$ cat config.mk
export PLATFORM = ihp-sg13g2
export DESIGN_NAME = mem_port_arbiter
export DESIGN_NICKNAME = d
export VERILOG_FILES = /design/src/rtl/mrv32_pkg.sv /design/src/rtl/arb_id_fifo.sv /design/src/rtl/mem_port_arbiter.sv
export SDC_FILE = /design/constraint.sdc
export NUM_CORES = 1
export LEC_CHECK = 0
export BUFFER_PORTS_ARGS = -buffer_cell sg13g2_buf_2
export CORE_MARGIN = 24
export CORE_UTILIZATION = 42
export CTS_BUF_LIST = sg13g2_buf_16
export CTS_CLUSTER_DIAMETER = 40
export DETAILED_ROUTE_END_ITERATION = 8
export PLACE_DENSITY = 0.92
export SETUP_SLACK_MARGIN = 0.4
export SKIP_LAST_GASP = 1
export SYNTH_ARGS = -nofsm -noshare
export SYNTH_HDL_FRONTEND = slang
export SYNTH_HIERARCHICAL = 1
export SYNTH_SLANG_ARGS = --single-unit
export TNS_END_PERCENT = 20
$ cat constraint.sdc
create_clock -name clk -period 3.4 [get_ports clk]
set_clock_uncertainty 0.15 [all_clocks]
set_input_delay 0.34 -clock clk [delete_from_list [all_inputs] [get_ports clk]]
set_output_delay 0.34 -clock clk [all_outputs]
set_load 0.005 [all_outputs]
$ cat src/rtl/mrv32_pkg.sv
// ============================================================================
//  Module      : mrv32_pkg
//  Description : Shared core constants and the memory-port requester ID type.
//  Revision    : 1.0 - initial release
// ============================================================================
`default_nettype none

package mrv32_pkg;

    localparam int ADDR_WIDTH = 16;

    typedef logic [0:0] req_id_t;

    localparam req_id_t REQ_LSU = 1'b0;
    localparam req_id_t REQ_DBG = 1'b1;

endpackage

`default_nettype wire

$ cat src/rtl/arb_id_fifo.sv
// ============================================================================
//  Module      : arb_id_fifo
//  Description : Small FIFO of requester IDs for in-flight reads.
//  Revision    : 1.0 - initial release
// ============================================================================
`default_nettype none

module arb_id_fifo
    import mrv32_pkg::*;
#(
    parameter int DEPTH = 4
) (
    input  logic    clk,
    input  logic    rst_n,
    input  logic    i_push,
    input  req_id_t i_push_id,
    input  logic    i_pop,
    output req_id_t o_head_id,
    output logic    o_full,
    output logic    o_empty
);

    localparam int PTR_W = (DEPTH > 1) ? $clog2(DEPTH) : 1;
    localparam int CNT_W = $clog2(DEPTH + 1);
    localparam logic [PTR_W-1:0] C_LAST_PTR = PTR_W'(DEPTH - 1);
    localparam logic [CNT_W-1:0] C_DEPTH    = CNT_W'(DEPTH);

    req_id_t          r_slots [DEPTH];
    logic [PTR_W-1:0] r_wr_ptr;
    logic [PTR_W-1:0] r_rd_ptr;
    logic [CNT_W-1:0] r_count;
    logic             w_do_push;
    logic             w_do_pop;

    function automatic logic [PTR_W-1:0] next_ptr(input logic [PTR_W-1:0] ptr);
        return (ptr == C_LAST_PTR) ? '0 : ptr + 1'b1;
    endfunction

    assign o_full    = (r_count == C_DEPTH);
    assign o_empty   = (r_count == '0);
    assign o_head_id = r_slots[r_rd_ptr];

    // A push into a full FIFO is legal when the head leaves in the same cycle.
    assign w_do_pop  = i_pop && !o_empty;
    assign w_do_push = i_push && (!o_full || w_do_pop);

    always_ff @(posedge clk or negedge rst_n) begin
        if (!rst_n) begin
            r_wr_ptr <= '0;
            r_rd_ptr <= '0;
            r_count  <= '0;
        end else begin
            if (w_do_push) r_wr_ptr <= next_ptr(r_wr_ptr);
            if (w_do_pop)  r_rd_ptr <= next_ptr(r_rd_ptr);
            case ({w_do_push, w_do_pop})
                2'b10:   r_count <= r_count + 1'b1;
                2'b01:   r_count <= r_count - 1'b1;
                default: r_count <= r_count;
            endcase
        end
    end

    always_ff @(posedge clk) begin
        if (w_do_push) r_slots[r_wr_ptr] <= i_push_id;
    end

endmodule

`default_nettype wire

$ cat src/rtl/mem_port_arbiter.sv
// ============================================================================
//  Module      : mem_port_arbiter
//  Description : Round-robin share of one memory port between LSU and debug
//                DMA, routing in-order read responses back by recorded ID.
//  Revision    : 1.0 - initial release
// ============================================================================
`default_nettype none

module mem_port_arbiter
    import mrv32_pkg::*;
#(
    parameter int ADDR_WIDTH      = mrv32_pkg::ADDR_WIDTH,
    parameter int MAX_OUTSTANDING = 4
) (
    input  logic                  clk,
    input  logic                  rst_n,

    input  logic                  m0_valid,
    output logic                  m0_ready,
    input  logic [ADDR_WIDTH-1:0] m0_addr,
    input  logic [31:0]           m0_wdata,
    input  logic [3:0]            m0_wstrb,
    output logic [31:0]           m0_rdata,
    output logic                  m0_rvalid,

    input  logic                  m1_valid,
    output logic                  m1_ready,
    input  logic [ADDR_WIDTH-1:0] m1_addr,
    input  logic [31:0]           m1_wdata,
    input  logic [3:0]            m1_wstrb,
    output logic [31:0]           m1_rdata,
    output logic                  m1_rvalid,

    output logic                  mem_valid,
    output logic [ADDR_WIDTH-1:0] mem_addr,
    output logic [31:0]           mem_wdata,
    output logic [3:0]            mem_wstrb,
    input  logic [31:0]           mem_rdata,
    input  logic                  mem_rvalid,

    output logic                  err_orphan
);

    req_id_t r_last_grant;
    logic    r_err_orphan;

    req_id_t w_head_id;
    logic    w_full;
    logic    w_empty;
    logic    w_pop;
    logic    w_push;
    logic    w_req0;
    logic    w_req1;
    logic    w_grant0;
    logic    w_grant1;
    req_id_t w_push_id;

    // A pop this cycle frees a slot, so a read may still be taken when full.
    assign w_pop  = mem_rvalid && !w_empty;
    assign w_req0 = m0_valid && ((m0_wstrb != 4'b0000) || !w_full || w_pop);
    assign w_req1 = m1_valid && ((m1_wstrb != 4'b0000) || !w_full || w_pop);

    always_comb begin
        w_grant0 = 1'b0;
        w_grant1 = 1'b0;
        if (w_req0 && w_req1) begin
            w_grant0 = (r_last_grant == REQ_DBG);
            w_grant1 = (r_last_grant == REQ_LSU);
        end else begin
            w_grant0 = w_req0;
            w_grant1 = w_req1;
        end
    end

    assign m0_ready = w_grant0;
    assign m1_ready = w_grant1;

    always_comb begin
        mem_valid = 1'b0;
        mem_addr  = '0;
        mem_wdata = '0;
        mem_wstrb = '0;
        w_push    = 1'b0;
        w_push_id = REQ_LSU;
        if (w_grant0) begin
            mem_valid = 1'b1;
            mem_addr  = m0_addr;
            mem_wdata = m0_wdata;
            mem_wstrb = m0_wstrb;
            w_push    = (m0_wstrb == 4'b0000);
            w_push_id = REQ_LSU;
        end else if (w_grant1) begin
            mem_valid = 1'b1;
            mem_addr  = m1_addr;
            mem_wdata = m1_wdata;
            mem_wstrb = m1_wstrb;
            w_push    = (m1_wstrb == 4'b0000);
            w_push_id = REQ_DBG;
        end
    end

    assign m0_rdata   = mem_rdata;
    assign m1_rdata   = mem_rdata;
    assign m0_rvalid  = w_pop && (w_head_id == REQ_LSU);
    assign m1_rvalid  = w_pop && (w_head_id == REQ_DBG);
    assign err_orphan = r_err_orphan;

    always_ff @(posedge clk or negedge rst_n) begin
        if (!rst_n) begin
            r_last_grant <= REQ_DBG;
            r_err_orphan <= 1'b0;
        end else begin
            if (w_grant0)      r_last_grant <= REQ_LSU;
            else if (w_grant1) r_last_grant <= REQ_DBG;
            if (mem_rvalid && w_empty) r_err_orphan <= 1'b1;
        end
    end

    arb_id_fifo #(
        .DEPTH (MAX_OUTSTANDING)
    ) u_id_fifo (
        .clk       (clk),
        .rst_n     (rst_n),
        .i_push    (w_push),
        .i_push_id (w_push_id),
        .i_pop     (w_pop),
        .o_head_id (w_head_id),
        .o_full    (w_full),
        .o_empty   (w_empty)
    );

endmodule

`default_nettype wire

$ cat ihp-sg13g2_excerpts/config.mk
# Some lines of ihp-sg13g2/config.mk
# A value set with ?= is a default, which the design's own settings replace.
export DONT_USE_CELLS += \
sg13g2_lgcp_1 \
sg13g2_sighold \
sg13g2_slgcp_1 \
sg13g2_dfrbp_2
export IO_PLACER_V ?= Metal2
export IO_PLACER_H ?= Metal3
export MIN_ROUTING_LAYER    ?= Metal2
export MAX_ROUTING_LAYER    ?= Metal5
$ cat ihp-sg13g2_excerpts/tech.lef
# Some lines of ihp-sg13g2/lef/sg13g2_tech.lef
LAYER Metal2
  TYPE ROUTING ;
  DIRECTION VERTICAL ;
  PITCH 0.48 ;
  WIDTH 0.20 ;
END Metal2
LAYER Metal3
  TYPE ROUTING ;
  DIRECTION HORIZONTAL ;
  PITCH 0.42 ;
  WIDTH 0.20 ;
END Metal3
LAYER Metal4
  TYPE ROUTING ;
  DIRECTION VERTICAL ;
  PITCH 0.48 ;
  WIDTH 0.20 ;
END Metal4
LAYER Metal5
  TYPE ROUTING ;
  DIRECTION HORIZONTAL ;
  PITCH 0.42 ;
  WIDTH 0.20 ;
END Metal5
# Some lines of ihp-sg13g2/lef/sg13g2_stdcell.lef
SITE CoreSite
  CLASS CORE ;
  SIZE 0.48 BY 3.78 ;
END CoreSite
$ cat ihp-sg13g2_excerpts/setRC.tcl
# Some lines of ihp-sg13g2/setRC.tcl
# Resistance in kohm and capacitance in pF, per um of wire. Final timing uses extracted values instead.
set_layer_rc -layer Metal2 -resistance 2.53519E-03 -capacitance 1.69121E-04
set_layer_rc -layer Metal3 -resistance 1.54329E-03 -capacitance 1.82832E-04
set_layer_rc -layer Metal4 -resistance 6.31424E-04 -capacitance 1.66454E-04
set_layer_rc -layer Metal5 -resistance 6.84051E-04 -capacitance 8.57431E-05
set_wire_rc -signal -resistance 2.07259E-03 -capacitance 1.73072E-04
set_wire_rc -clock -resistance 2.48603E-03 -capacitance 1.44812E-04
$ cat ihp-sg13g2_excerpts/cells.lib
/* An excerpt, not the whole library; the values are those that the flow read. It holds, for a
   selection of cell families, the type with the most total area after synthesis of the first run.
   Some cells of the worst setup path after synthesis of the first run are included. Delay tables
   are given for some arcs of that path, cut to the rows and columns near its slews and loads. Of an
   arc's conditions, only those that set its delay on the path are kept. The other tables are
   samples, cut to their first index points. Other cells, attributes and tables are omitted. */
/* ihp-sg13g2/lib/sg13g2_stdcell_typ_1p20V_25C.lib */
library (sg13g2_stdcell_typ_1p20V_25C) {
  delay_model : table_lookup;
  capacitive_load_unit (1,pf);
  leakage_power_unit : "1pW";
  time_unit : "1ns";
  voltage_unit : "1V";
  nom_temperature : 25;
  nom_voltage : 1.2;
  operating_conditions (sg13g2_stdcell_typ_1p20V_25C) {
    process : 1;
    temperature : 25;
    voltage : 1.2;
  }
  power_lut_template (POWER_7x7ds1) {
    variable_1 : input_transition_time;
    variable_2 : total_output_net_capacitance;
  }
  lu_table_template (TIMING_DELAY_7x7ds1) {
    variable_1 : input_net_transition;
    variable_2 : total_output_net_capacitance;
  }
  cell (sg13g2_a21oi_1) {
    area : 9.072;
    pin (Y) {
      direction : "output";
      function : "!((A1*A2)+B1)";
      timing () {
        related_pin : "A1";
        timing_sense : negative_unate;
        timing_type : combinational;
        cell_fall (TIMING_DELAY_7x7ds1) {
          index_1 ("0.0186, 0.0966, 0.174");
          index_2 ("0.001, 0.0234");
          values ( \
            "0.0394872, 0.134277", \
            "0.0686326, 0.176287", \
            "0.0868663, 0.213236" \
          );
        }
      }
    }
    pin (A1) {
      direction : "input";
      capacitance : 0.00301392;
    }
    pin (A2) {
      direction : "input";
      capacitance : 0.00304949;
    }
    pin (B1) {
      direction : "input";
      capacitance : 0.00287829;
    }
  }
  cell (sg13g2_a221oi_1) {
    area : 14.5152;
    cell_leakage_power : 157.856;
    pin (Y) {
      direction : "output";
      function : "!((A1*A2)+(B1*B2)+C1)";
    }
    pin (A1) {
      direction : "input";
      capacitance : 0.00296655;
    }
    pin (A2) {
      direction : "input";
      capacitance : 0.00300247;
    }
    pin (B1) {
      direction : "input";
      capacitance : 0.00292453;
    }
    pin (B2) {
      direction : "input";
      capacitance : 0.00302059;
    }
    pin (C1) {
      direction : "input";
      capacitance : 0.0028559;
    }
  }
  cell (sg13g2_buf_1) {
    area : 7.2576;
    cell_leakage_power : 110.317;
    pin (X) {
      direction : "output";
      function : "A";
      timing () {
        related_pin : "A";
        timing_sense : positive_unate;
        timing_type : combinational;
        cell_rise (TIMING_DELAY_7x7ds1) {
          index_1 ("0.0966, 0.174");
          index_2 ("0.0234, 0.039");
          values ( \
            "0.149228, 0.192875", \
            "0.170779, 0.214343" \
          );
        }
      }
      internal_power () {
        related_pin : "A";
        rise_power (POWER_7x7ds1) {
          index_1 ("0.0186, 0.0966, 0.174");
          index_2 ("0.001, 0.0234");
          values ( \
            "0.00571442, 0.00612442", \
            "0.00544305, 0.00577911", \
            "0.00548104, 0.00572757" \
          );
        }
      }
    }
    pin (A) {
      direction : "input";
      capacitance : 0.00226339;
    }
  }
  cell (sg13g2_dfrbpq_1) {
    area : 48.9888;
    cell_leakage_power : 510.516;
    pin (Q) {
      direction : "output";
      function : "IQ";
    }
    pin (CLK) {
      direction : "input";
      capacitance : 0.00276968;
    }
    pin (D) {
      direction : "input";
      capacitance : 0.00141962;
    }
    pin (RESET_B) {
      direction : "input";
      capacitance : 0.00508666;
    }
    ff (IQ,IQN) {
      clear : "RESET_B'";
      clocked_on : "CLK";
      next_state : "D";
    }
  }
  cell (sg13g2_nand3b_1) {
    area : 12.7008;
    pin (Y) {
      direction : "output";
      function : "!(!A_N*B*C)";
      timing () {
        related_pin : "B";
        timing_sense : negative_unate;
        timing_type : combinational;
        cell_fall (TIMING_DELAY_7x7ds1) {
          index_1 ("0.0966, 0.174");
          index_2 ("0.001, 0.0234");
          values ( \
            "0.0810279, 0.225939", \
            "0.0980159, 0.25704" \
          );
        }
      }
    }
    pin (A_N) {
      direction : "input";
      capacitance : 0.00222256;
    }
    pin (B) {
      direction : "input";
      capacitance : 0.00297309;
    }
    pin (C) {
      direction : "input";
      capacitance : 0.00298984;
    }
  }
  cell (sg13g2_o21ai_1) {
    area : 9.072;
    pin (Y) {
      direction : "output";
      function : "!((A1+A2)*B1)";
      timing () {
        related_pin : "B1";
        timing_sense : negative_unate;
        timing_type : combinational;
        when : "(!A1 * A2)";
        cell_rise (TIMING_DELAY_7x7ds1) {
          index_1 ("0.0186, 0.0966");
          index_2 ("0.001, 0.0234");
          values ( \
            "0.0262113, 0.103863", \
            "0.049992, 0.147256" \
          );
        }
      }
    }
    pin (A1) {
      direction : "input";
      capacitance : 0.00337155;
    }
    pin (A2) {
      direction : "input";
      capacitance : 0.0033406;
    }
    pin (B1) {
      direction : "input";
      capacitance : 0.00320963;
    }
  }
}
### Use of the excerpt's cells after synthesis of the first run

Instances and area:

| cell | count | area (um^2) |
|---|---|---|
| buf_1 | 99 | 718.5 |
| a221oi_1 | 49 | 711.2 |
| dfrbpq_1 | 13 | 636.9 |
| a21oi_1 | 9 | 81.6 |
| o21ai_1 | 3 | 27.2 |
| nand3b_1 | 2 | 25.4 |
| other types (24) | 162 | 1663.8 |
| all cells | 337 | 3864.6 |

### Worst setup path after synthesis of the first run, arc by arc

Ideal clock, no wire load.

| start of the path | value |
|---|---|
| path type | input to register |
| arrival at the input port | 0.3400 ns |

Arc by arc:

| cell | pins | transitions | slew at the input (ns) | load (pF) | arc delay (ns) |
|---|---|---|---|---|---|
| nor4_2 | A -> Y | fall -> rise | 0.0000 | 0.0123 | 0.1728 |
| buf_1 | A -> X | rise -> rise | 0.1629 | 0.0298 | 0.1854 |
| buf_1 | A -> X | rise -> rise | 0.1300 | 0.0305 | 0.1785 |
| nand3b_1 | B -> Y | rise -> fall | 0.1330 | 0.0030 | 0.1028 |
| a21oi_1 | A1 -> Y | fall -> rise | 0.0654 | 0.0098 | 0.1156 |
| buf_2 | A -> X | rise -> rise | 0.1166 | 0.0336 | 0.1507 |
| a21oi_1 | A1 -> Y | rise -> fall | 0.0802 | 0.0024 | 0.0691 |
| or4_2 | C -> X | fall -> fall | 0.0459 | 0.0031 | 0.2256 |
| o21ai_1 | B1 -> Y | fall -> rise | 0.0522 | 0.0014 | 0.0380 |

| at the end point | value |
|---|---|
| arrival | 1.5786 ns |
| required time | 3.1214 ns |
| slack | 1.5428 ns |

==> results of run 1 <==
-- metal layers --
layer   vias up  track usage
Metal1     1407            -
Metal2     1320        0.221
Metal3      118        0.127
Metal4        0      0.00319
Metal5        -            0
-- power by group through the flow --
stage / Sequential, mW / Combinational, mW / Clock (mW)
3_5_place_dp: 0.305 / 0.268 / 0
6_report: 0.305 / 0.271 / 0.175
3_3_place_gp: 0.303 / 0.256 / 0
5_1_grt: 0.310 / 0.297 / 0.182
2_1_floorplan: 0.298 / 0.158 / 0
4_1_cts: 0.305 / 0.270 / 0.175
-- critical path: stages (launching register included) --
cell,delay (ps)
dfrbpq_1,240
nor3_1,220
nand2b_1,180
nand3_1,190
a221oi_1,490
buf_4,260
buf_8,90
buf_1,120
a21o_1,140
buf_2,90
-- per-stage QoR --
stage	util	setup slack, ps
after global placement	0.580	962
final	0.597	781
after floorplan	-	1540
after CTS	0.597	765
after detailed placement	0.580	817
after global routing	0.597	596
-- worst min-delay path by stage --
stage | startpoint | end | slack [ps] | cells past startpoint
global placement | err_orphan | err_orphan | 120 | 1
finish | err_orphan | err_orphan | 150 | 1
detailed placement | err_orphan | err_orphan | 130 | 1
CTS | u_id_fifo/r_rd_ptr[0] | u_id_fifo/r_rd_ptr[0] | 160 | 1
floorplan | u_id_fifo/r_rd_ptr[1] | u_id_fifo/r_rd_ptr[1] | 120 | 1
global route | err_orphan | err_orphan | 170 | 1
-- state kept, by name (all words and copies together) (netlist names) --
signal	flops
err_orphan	1
r_last_grant	1
u_id_fifo/r_count	3
u_id_fifo/r_rd_ptr	2
u_id_fifo/r_slots	4
u_id_fifo/r_wr_ptr	2
-- logic make-up after synthesis --
| logic type | count (synthesis) | share of synthesized area |
|---|---|---|
| other | 1 | 0.00188 |
| xor gates and xnor gates | 5 | 0.0188 |
| muxes | 5 | 0.0286 |
| buffers and inverters | 106 | 0.197 |
| AOI/OAI and AO/OA | 116 | 0.392 |
| and+or+nand+nor | 91 | 0.196 |
| DFF | 13 | 0.165 |
-- cell usage after synthesis, types with 4 or more instances --
cell type | n | area, um2
buf_1 | 99 | 719
nand2_1 | 58 | 421
a21o_1 | 54 | 686
a221oi_1 | 49 | 711
dfrbpq_1 | 13 | 637
a21oi_1 | 9 | 81.6
nor2_1 | 6 | 43.5
inv_1 | 5 | 27.2
mux2_1 | 4 | 72.6
nand3_1 | 4 | 36.3
nand4_1 | 4 | 43.5
-- cell type report --
cell class                 count  area, um2  share of cell area
clock inverter                 1       5.44             0.00105
sequential                    13        637               0.123
multi-input combinational    217       2460               0.475
tie                            4       29.0             0.00561
clock buffer                   3        136              0.0263
inverter                       6       34.5             0.00667
timing repair buffer         213       1870               0.362
==> impl_results.rst, run 1 <==
.. list-table::
   :header-rows: 1

   * - Metric
     - Value
   * - Post-DR wirelength/cell
     - 30.9 um
   * - Highest achievable clock rate
     - 382 MHz
   * - Height of the die
     - roughly 140 um
   * - Gp weighted congestion
     - a little over 0.6
   * - Share of post-route cells with drive strength above 1
     - 0.385
   * - Mapped cell area
     - slightly below 0.004 mm2
   * - Ratio of total power to cell area
     - 145 mW/mm2
   * - Final net count
     - 599
   * - Number of inserted diodes
     - 0
   * - Initial drt markers
     - around 300
   * - Count of final max-slew check failures
     - 0
   * - Total gr overflow
     - 0
   * - Highest signal layer in the routed design
     - Metal4
   * - Initial antenna violation count
     - 0
   * - Die outline area
     - 0.0207 mm2
   * - Period utilization
     - 0.770
   * - Placed cells
     - 453
   * - Later-pin clock latency in the skew report
     - around 120 ps
   * - Starting utilization of the core area
     - 0.446
   * - Clock sink total
     - 13
   * - Endpoint class of the critical path
     - primary output
   * - Fraction of power consumed by the clock network
     - 0.233
   * - Most frequently used flop master after synthesis
     - dfrbpq_1
   * - Count of port buffers added during placement
     - between 150 and 200
   * - Critical Path End
     - mem_wdata[28]
   * - Setup-violating endpoint count in the final report
     - 0
   * - Minimum hold slack
     - between 150 and 200 ps
   * - Origin of the worst setup path
     - u_id_fifo/r_count[0]
   * - Startpoint types
     - flip-flop
   * - Most common cell after layout, fill and taps aside
     - buf_2
   * - Placeable Area
     - around 0.0087 mm2
   * - Synth Area per Inst
     - ~11 um2
   * - Hold/Removal Path Class
     - flip-flop to flip-flop
   * - Most frequent cells in the layout
     - buf_2 (166), nand2_1 (58), a21o_1 (54)
   * - Standard-cell rows
     - 24
   * - Req. time, crit path
     - just under 3000 ps
   * - Clk slew on worst S/H paths
     - roughly 20 ps
   * - Routed length on Metal4
     - slightly above 600 um
   * - I/O pins
     - 263
   * - Instance area after placement
     - between 0.005 and 0.006 mm2
   * - Endpoint of the worst register-to-register path
     - u_id_fifo/r_count[2]
   * - Residual antenna-violating net count after detailed routing
     - 0
   * - Hpwl dp
     - roughly 12000 um
   * - Worst reg-to-reg setup slack
     - roughly 1500 ps
   * - Number of synthesis warnings
     - 4
   * - Sequential cell fraction of total power
     - 0.406
   * - Internal power
     - 551 uW
   * - Via count of the first global-routing pass
     - around 2800
   * - Slew of the pin with the lowest slew margin
     - between 500 and 600 ps
   * - Worst-path maximum fanout
     - 8
   * - Count of cells along the worst register-to-register path
     - 9
   * - Arrival @ worst endpoint
     - 2130 ps
   * - Category of the most critical setup path
     - flip-flop to primary output
   * - Number of DRC violations after detailed routing
     - 0
   * - Root Buffer
     - buf_16
   * - Slew HR
     - 0.795
   * - Number of vias after detailed routing
     - 2845
   * - Leakage power of the design
     - 249 nW
   * - Non-filler cells, final
     - 457
   * - Ratio of routed vias to standard cells
     - 6.23
   * - Metal2 wire length
     - ~7300 um
   * - Longest Clk Path Bufs
     - 2
   * - Final period demand of the worst path
     - about 2600 ps
   * - Area growth from synthesis to layout
     - 33.8%
   * - DRT Wirelength
     - between 10000 and 15000 um
   * - Hold_buf cts
     - 0
   * - Number of buffers added by the clock tree synthesis step
     - 3
   * - Number of filler instances in the final layout
     - around 500
   * - Run status
     - completed
   * - Cells resized by post-CTS repair
     - 0
   * - Metal3 wire length
     - between 6000 and 7000 um
   * - DR pass1 iterations
     - 4
   * - Width of the chip
     - between 100 and 150 um
   * - TritonCTS clock tree
     - built
   * - Hold Vio Cnt, Final
     - 0
   * - H-Tree Level Count
     - 1
   * - Count of cell types in the netlist
     - 30
   * - Setup TNS
     - 0 ps
   * - Maximum number of pins on one net before global-route repair
     - 9
   * - Number of well-tap cells placed
     - 0
   * - Max Cap Viol
     - 0
   * - Combinational Power Share
     - 0.361
   * - Post-route standard cell area excluding fillers
     - 0.00517 mm2
   * - Post-synthesis sequential area ratio
     - 0.165
   * - Wire length of the first global-routing pass
     - around 20000 um
   * - Worst supply voltage drop on vdd
     - about 3.2 mV
   * - Switching fraction of total power
     - 0.266
   * - Switching pwr
     - 200 uW
   * - Number of setup buffers added after CTS
     - 0
   * - Unrepaired setup endpoints after global routing
     - false
   * - Number of instances in the synthesized netlist
     - 337
   * - Origin of the critical flop-to-flop path
     - u_id_fifo/r_count[0]
   * - Number of max-fanout violations in the final report
     - 0
   * - Overall track demand over capacity in global routing
     - 0.0847
   * - FF+latch count, synth
     - 13
   * - Pwr Total
     - approximately 750 uW
(Power assumes the default switching activity.)
==> run 2, diff against run 1 <==
--- a/config.mk
+++ b/config.mk
@@ -7,11 +7,11 @@
 export LEC_CHECK = 0
 export BUFFER_PORTS_ARGS = -buffer_cell sg13g2_buf_2
 export CORE_MARGIN = 24
-export CORE_UTILIZATION = 42
+export CORE_UTILIZATION = 35
 export CTS_BUF_LIST = sg13g2_buf_16
 export CTS_CLUSTER_DIAMETER = 40
 export DETAILED_ROUTE_END_ITERATION = 8
-export PLACE_DENSITY = 0.92
+export PLACE_DENSITY = 0.82
 export SETUP_SLACK_MARGIN = 0.4
 export SKIP_LAST_GASP = 1
 export SYNTH_ARGS = -nofsm -noshare
==> constraint.sdc (replaced) <==
create_clock -name clk -period 2.3 [get_ports clk]
set_clock_uncertainty 0.15 [all_clocks]
set_input_delay 0.23 -clock clk [delete_from_list [all_inputs] [get_ports clk]]
set_output_delay 0.23 -clock clk [all_outputs]
set_load 0.005 [all_outputs]
==> run 2 against run 1 <==
Sequential share of layout area decreased by 0.53 points. Register-to-register slack got worse by 980 ps. Wire length increased by 2.1%. Combinational power increased by 60%. Final area is 5.4% higher. Hold slack worse by 32 ps. Worst setup slack worse by 360 ps. Non-clock buffer count rose by 28. Global-route usage is 0.82 points lower. Critical path type unchanged. Largest cell class unchanged.
==> impl_results.rst, run 2 (synthesis gave the netlist of run 1 again) <==
.. list-table::
   :header-rows: 1

   * - Metric
     - Value
   * - Overall track demand over capacity in global routing
     - 0.0765
   * - Pwr Total
     - approximately 1.1 mW
   * - Kind of cell adding the most delay to the critical path
     - buffers and inverters
   * - Number of well-tap cells placed
     - 0
   * - Largest register FFs
     - 4
   * - Slew of the pin with the lowest slew margin
     - 308 ps
   * - Run status
     - completed
   * - Most frequent cells in the layout
     - buf_2 (182), nand2_1 (58), buf_1 (55)
   * - H-Tree Level Count
     - 1
   * - Clock sink total
     - 13
   * - Setup TNS
     - 0 ps
   * - Residual antenna-violating net count after detailed routing
     - 0
   * - Later-pin clock latency in the skew report
     - around 120 ps
   * - Category of the most critical setup path
     - flip-flop to primary output
   * - Standard-cell rows
     - 27
   * - Count of final max-slew check failures
     - 0
   * - Worst reg-to-reg setup slack
     - about 540 ps
   * - Die outline area
     - about 0.023 mm2
   * - Number of vias after detailed routing
     - about 3000
   * - Final net count
     - roughly 630
   * - DR pass1 iterations
     - 4
   * - Count of port buffers added during placement
     - roughly 170
   * - Initial drt markers
     - roughly 260
   * - Number of DRC violations after detailed routing
     - 0
   * - Hpwl dp
     - roughly 12000 um
   * - Post-DR wirelength/cell
     - between 20 and 30 um
   * - Hold/Removal Path Class
     - input pin to async pin
   * - Worst supply voltage drop on vdd
     - 9.83 mV
   * - DRT Wirelength
     - roughly 14000 um
   * - Req. time, crit path
     - 1920 ps
   * - Startpoint types
     - flip-flop
   * - Count of cells along the worst register-to-register path
     - 9
   * - Hold Vio Cnt, Final
     - 0
   * - Number of max-fanout violations in the final report
     - 0
   * - Height of the die
     - between 150 and 200 um
   * - Total gr overflow
     - 0
   * - Clk slew on worst S/H paths
     - roughly 20 ps
   * - Most common cell after layout, fill and taps aside
     - buf_2
   * - Root Buffer
     - buf_16
   * - Endpoint class of the critical path
     - primary output
   * - Period utilization
     - 0.816
   * - Gp weighted congestion
     - about 0.6
   * - Unrepaired setup endpoints after global routing
     - true
   * - Critical path's slowest cell
     - dfrbpq_2
   * - Share of post-route cells with drive strength above 1
     - 0.419
   * - Critical path's most frequent cell
     - buf_2
   * - Origin of the critical flop-to-flop path
     - u_id_fifo/r_count[0]
   * - Max Cap Viol
     - 0
   * - Register area
     - roughly 640 um2
   * - Arrival @ worst endpoint
     - around 1500 ps
   * - Area growth from synthesis to layout
     - 41.0%
   * - Endpoint of the worst register-to-register path
     - u_id_fifo/r_count[1]
   * - TritonCTS clock tree
     - built
   * - Via count of the first global-routing pass
     - around 2800
   * - Post-route core utilization
     - 0.510
   * - Number of buffers added by the clock tree synthesis step
     - 3
   * - Ratio of routed vias to standard cells
     - 6.09
   * - Highest achievable clock rate
     - around 530 MHz
   * - Largest register by flop count
     - u_id_fifo/r_slots
   * - Ratio of total power to cell area
     - between 200 and 250 mW/mm2
   * - Area of the multi-input gates
     - ~0.0025 mm2
   * - Number of inserted diodes
     - 0
   * - Longest Clk Path Bufs
     - 2
   * - Final period demand of the worst path
     - approximately 1900 ps
   * - Slew HR
     - 0.877
   * - Leakage power of the design
     - 356 nW
   * - Maximum number of pins on one net before global-route repair
     - 9
   * - Wire length of the first global-routing pass
     - just over 20000 um
   * - Starting utilization of the core area
     - 0.362
   * - Number of filler instances in the final layout
     - 678
   * - I/O pins
     - between 200 and 300
   * - Initial antenna violation count
     - 0
   * - Worst-path maximum fanout
     - 7
   * - Setup-violating endpoint count in the final report
     - 0
   * - Placeable Area
     - between 0.01 and 0.015 mm2
   * - Peak per-stage delay on the critical path
     - between 200 and 250 ps
   * - Buffering stage count on the worst path with inverters included
     - 4
   * - Largest registers
     - u_id_fifo/r_slots: 4 flops, u_id_fifo/r_count: 3 flops
   * - List of cells traversed by the critical path
     - nor3_2 -> nand2b_2 -> nand3_1 -> a221oi_1 -> buf_2 -> buf_4 -> buf_2 -> a21o_1 -> buf_2
   * - Width of the chip
     - 153 um
[run 2: cell count changes in the layout (fill, tap and decap cells not counted), moves of 3 or more]
| cell | before | now |
|---|---|---|
| buf_2 | 166 | 182 |
| buf_1 | 45 | 55 |
| buf_4 | 1 | 4 |
| dfrbpq_1 | 13 | 10 |
| dfrbpq_2 | 0 | 3 |
[run 2: per-stage QoR]
stage | area, um2 | hold slack, ps | setup slack, ps | std cells
after CTS | 5340 | 117 | 415 | 477
after detailed placement | 5090 | 128 | 222 | 463
after floorplan | 3890 | 118 | 504 | 340
after global placement | 5090 | 127 | 335 | 463
after global routing | 5450 | 115 | 362 | 485
final | 5450 | 123 | 423 | 485
[run 2: layer usage]
layer | GRT usage | wire (um)
Metal4 | 0.00174 | 544
Metal5 | 0 | 0
Metal3 | 0.110 | 5790
Metal2 | 0.206 | 8060
[run 2: worst register-to-register path: cells and delay by family, from the launching register on]
| family | cells | stage delay (ps) |
|---|---|---|
| compound gates | 2 | 190 |
| buf+inv | 2 | 320 |
| simple gates | 5 | 780 |
| flops | 1 | 210 |
[run 2: cell type report]
type,instances,share of cell area
multi-input cells,217,0.458
repair buffers,241,0.387
flip-flops and latches,13,0.118
clock buffers,3,0.0250
inverters,6,0.00632
tie cells,4,0.00533
clock inverters,1,0.000999
[run 2: worst max path at each step]
stage                         start                   end  cells after the start
2_1_floorplan  u_id_fifo/r_count[0]  u_id_fifo/r_count[1]                     11
3_3_place_gp            m1_wstrb[2]          mem_wdata[8]                     10
3_5_place_dp   u_id_fifo/r_count[0]         mem_wdata[17]                      8
4_1_cts        u_id_fifo/r_count[0]         mem_wdata[10]                      9
5_1_grt        u_id_fifo/r_count[0]          mem_wstrb[2]                     12
6_report       u_id_fifo/r_count[0]         mem_wdata[20]                      9
[run 2: repair_timing]
| item | in CTS | in global routing |
|---|---|---|
| resized for setup | 14 | 11 |
| setup buffers | 10 | 8 |
| hold buffers | 0 | 0 |
| endpoints found under the setup margin | 48 | 50 |
| pin swaps | 4 | 8 |
[run 2: where the power goes]
group | total (mW) | internal (mW) | switching, mW
clock network | 0.257 | 0.191 | 0.0654
registers | 0.452 | 0.406 | 0.0454
logic | 0.433 | 0.241 | 0.192
==> run 3, diff against run 2 <==
==> constraint.sdc (replaced) <==
create_clock -name clk -period 1.6 [get_ports clk]
set_clock_uncertainty 0.15 [all_clocks]
set_input_delay 0.16 -clock clk [delete_from_list [all_inputs] [get_ports clk]]
set_output_delay 0.16 -clock clk [all_outputs]
set_load 0.005 [all_outputs]
==> run 3 against run 2 <==
The flow now finishes with violations (setup timing). Sequential share of layout area decreased by 0.42 points. Final area increased by 3.7%. Critical endpoint is now mem_wstrb[3]. Non-clock buffer count increased by 7. Power increased by 48%. Highest routed layer unchanged. Largest cell class unchanged. Global-route usage increased by 0.11 points. Sequential cell count unchanged. Sequential power increased by 42%.
==> impl_results.rst, run 3 (synthesis gave the netlist of run 1 again) <==
.. list-table::
   :header-rows: 1

   * - Metric
     - Value
   * - Maximum number of pins on one net before global-route repair
     - 9
   * - Arrival @ worst endpoint
     - about 1400 ps
   * - H-Tree Level Count
     - 1
   * - Total gr overflow
     - 0
   * - Instance area after placement
     - between 0.005 and 0.006 mm2
   * - Ratio of routed vias to standard cells
     - between 6 and 7
   * - Switching pwr
     - 454 uW
   * - Leakage power of the design
     - about 350 nW
   * - Setup-violating endpoint count in the final report
     - 58
   * - Hold/Removal Path Class
     - input pin to async pin
   * - Number of DRC violations after detailed routing
     - 0
   * - Most common cell after layout, fill and taps aside
     - buf_2
   * - Initial drt markers
     - 230
   * - Ratio of total power to cell area
     - approximately 300 mW/mm2
   * - Width of the chip
     - 153 um
   * - Endpoint class of the critical path
     - primary output
   * - Switching fraction of total power
     - 0.269
   * - Non-filler cells, final
     - between 400 and 500
   * - Period utilization
     - 1.10
   * - Req. time, crit path
     - about 1300 ps
   * - Run status
     - finished with violations
   * - Startpoint types
     - flip-flop
   * - Hold_buf cts
     - 0
   * - Highest achievable clock rate
     - roughly 570 MHz
   * - Kind of cell adding the most delay to the critical path
     - buffers and inverters
   * - Sequential cell fraction of total power
     - 0.380
   * - Critical path's slowest cell
     - dfrbpq_2
   * - Number of max-fanout violations in the final report
     - 0
   * - Post-DR wirelength/cell
     - slightly below 30 um
   * - Height of the die
     - ~150 um
   * - Area growth from synthesis to layout
     - 46.2%
   * - Slew of the pin with the lowest slew margin
     - roughly 250 ps
   * - Unrepaired setup endpoints after global routing
     - true
   * - Residual antenna-violating net count after detailed routing
     - 0
   * - Largest register FFs
     - 4
   * - Number of buffers added by the clock tree synthesis step
     - 3
   * - Setup Slack @ Placement
     - approximately 6.4 ps
   * - Max Cap Viol
     - 0
   * - Hpwl dp
     - around 12000 um
   * - Final period demand of the worst path
     - 1750 ps
   * - Placeable Area
     - 0.0107 mm2
   * - Share of post-route cells with drive strength above 1
     - 0.425
   * - Largest register by flop count
     - u_id_fifo/r_slots
   * - DR pass1 iterations
     - 4
   * - Clk slew on worst S/H paths
     - about 20 ps
   * - Final net count
     - about 630
   * - Number of vias after detailed routing
     - around 3000
   * - Number of inserted diodes
     - 0
   * - Count of final max-slew check failures
     - 0
   * - Standard-cell rows
     - 27
   * - Most frequent cells in the layout
     - buf_2 (178), nand2_1 (57), buf_1 (56)
   * - Longest Clk Path Bufs
     - 2
   * - Overall track demand over capacity in global routing
     - 0.0776
   * - Violated checks
     - setup timing
   * - Fraction of power consumed by the clock network
     - 0.220
   * - Buffering stage count on the worst path with inverters included
     - 7
   * - PnR worst setup slack
     - -154 ps
   * - Count of port buffers added during placement
     - about 170
   * - Worst-path maximum fanout
     - 3
   * - Area of the multi-input gates
     - between 0.002 and 0.0025 mm2
   * - List of cells traversed by the critical path
     - nor3_2 -> nand2b_2 -> buf_1 -> nand3_1 -> buf_1 -> buf_1 -> buf_1 -> buf_1 -> buf_1 -> a21oi_1 -> a21o_1 -> buf_2
   * - Peak per-stage delay on the critical path
     - approximately 190 ps
   * - Clock sink total
     - 13
   * - Largest registers
     - u_id_fifo/r_slots: 4 flops, u_id_fifo/r_count: 3 flops
   * - Internal power
     - between 1 and 1.5 mW
   * - Register area
     - ~640 um2
   * - Slew HR
     - 0.899
   * - Worst supply voltage drop on vdd
     - 11.9 mV
   * - Critical path's most frequent cell
     - buf_1
   * - Later-pin clock latency in the skew report
     - around 120 ps
   * - Placed cells
     - 469
   * - TritonCTS clock tree
     - built
   * - Category of the most critical setup path
     - flip-flop to primary output
   * - Root Buffer
     - buf_16
   * - Worst reg-to-reg setup slack
     - -60 ps
   * - Post-route standard cell area excluding fillers
     - 0.00565 mm2
   * - Number of well-tap cells placed
     - 0
   * - Combinational Power Share
     - 0.400
   * - Via count of the first global-routing pass
     - around 2800
   * - Hold Vio Cnt, Final
     - 0
   * - Gp weighted congestion
     - around 0.62
   * - DRT Wirelength
     - 14600 um
   * - Number of filler instances in the final layout
     - 645
   * - Wire length of the first global-routing pass
     - slightly above 20000 um
   * - Initial antenna violation count
     - 0
   * - I/O pins
     - between 200 and 300
   * - Starting utilization of the core area
     - 0.362
   * - Die outline area
     - ~0.023 mm2
## run 3: per-layer routing
metal / up-vias / global-route usage / wire length [um]
Metal1: 1476 / - / -
Metal2: 1400 / 0.211 / 8330
Metal3: 121 / 0.108 / 5790
Metal4: 0 / 0.00386 / 514
Metal5: - / 0 / 0
## run 3: layout make-up
cell class | instances | area share
Multi-Input combinational cell | 217 | 0.440
Clock buffer | 3 | 0.0241
Sequential cell | 13 | 0.114
Inverter | 6 | 0.00642
Clock inverter | 1 | 0.000963
Timing Repair Buffer | 248 | 0.410
Tie cell | 4 | 0.00514
## run 3: stage by stage
stage / TNS [ps] / hold WS, ps / utilization / power (mW)
2_1_floorplan: 0 / 107 / - / 0.984
3_3_place_gp: 0 / 124 / 0.487 / 1.22
3_5_place_dp: 0 / 127 / 0.487 / 1.24
4_1_cts: -886 / 73.5 / 0.524 / 1.66
5_1_grt: -10680 / 79.7 / 0.529 / 1.78
6_report: -5140 / 78.3 / 0.529 / 1.69
## run 3: final timing paths
path	from	depth (start not counted)	end
max	u_id_fifo/r_count[1]	12	mem_wstrb[3]
min	rst_n	1	err_orphan
max reg2reg	u_id_fifo/r_count[1]	10	u_id_fifo/r_slots[1]
min reg2reg	err_orphan	1	err_orphan
max in group asynchronous	rst_n	2	u_id_fifo/r_count[0]
min in group clk	mem_rvalid	2	err_orphan
## run 3: what timing repair did
| action | 4_1_cts | 5_1_grt |
|---|---|---|
| setup endpoints to repair | 67 | 69 |
| resized for setup | 23 | 4 |
| setup buffers | 13 | 6 |
| pin swaps | 18 | 12 |
## run 3: power by group through the flow
stage	Combinational (mW)	Clock, mW	Sequential, mW
2_1_floorplan	0.348	0	0.637
6_report	0.674	0.371	0.642
4_1_cts	0.640	0.376	0.642
3_3_place_gp	0.576	0	0.639
3_5_place_dp	0.596	0	0.645
5_1_grt	0.735	0.390	0.651
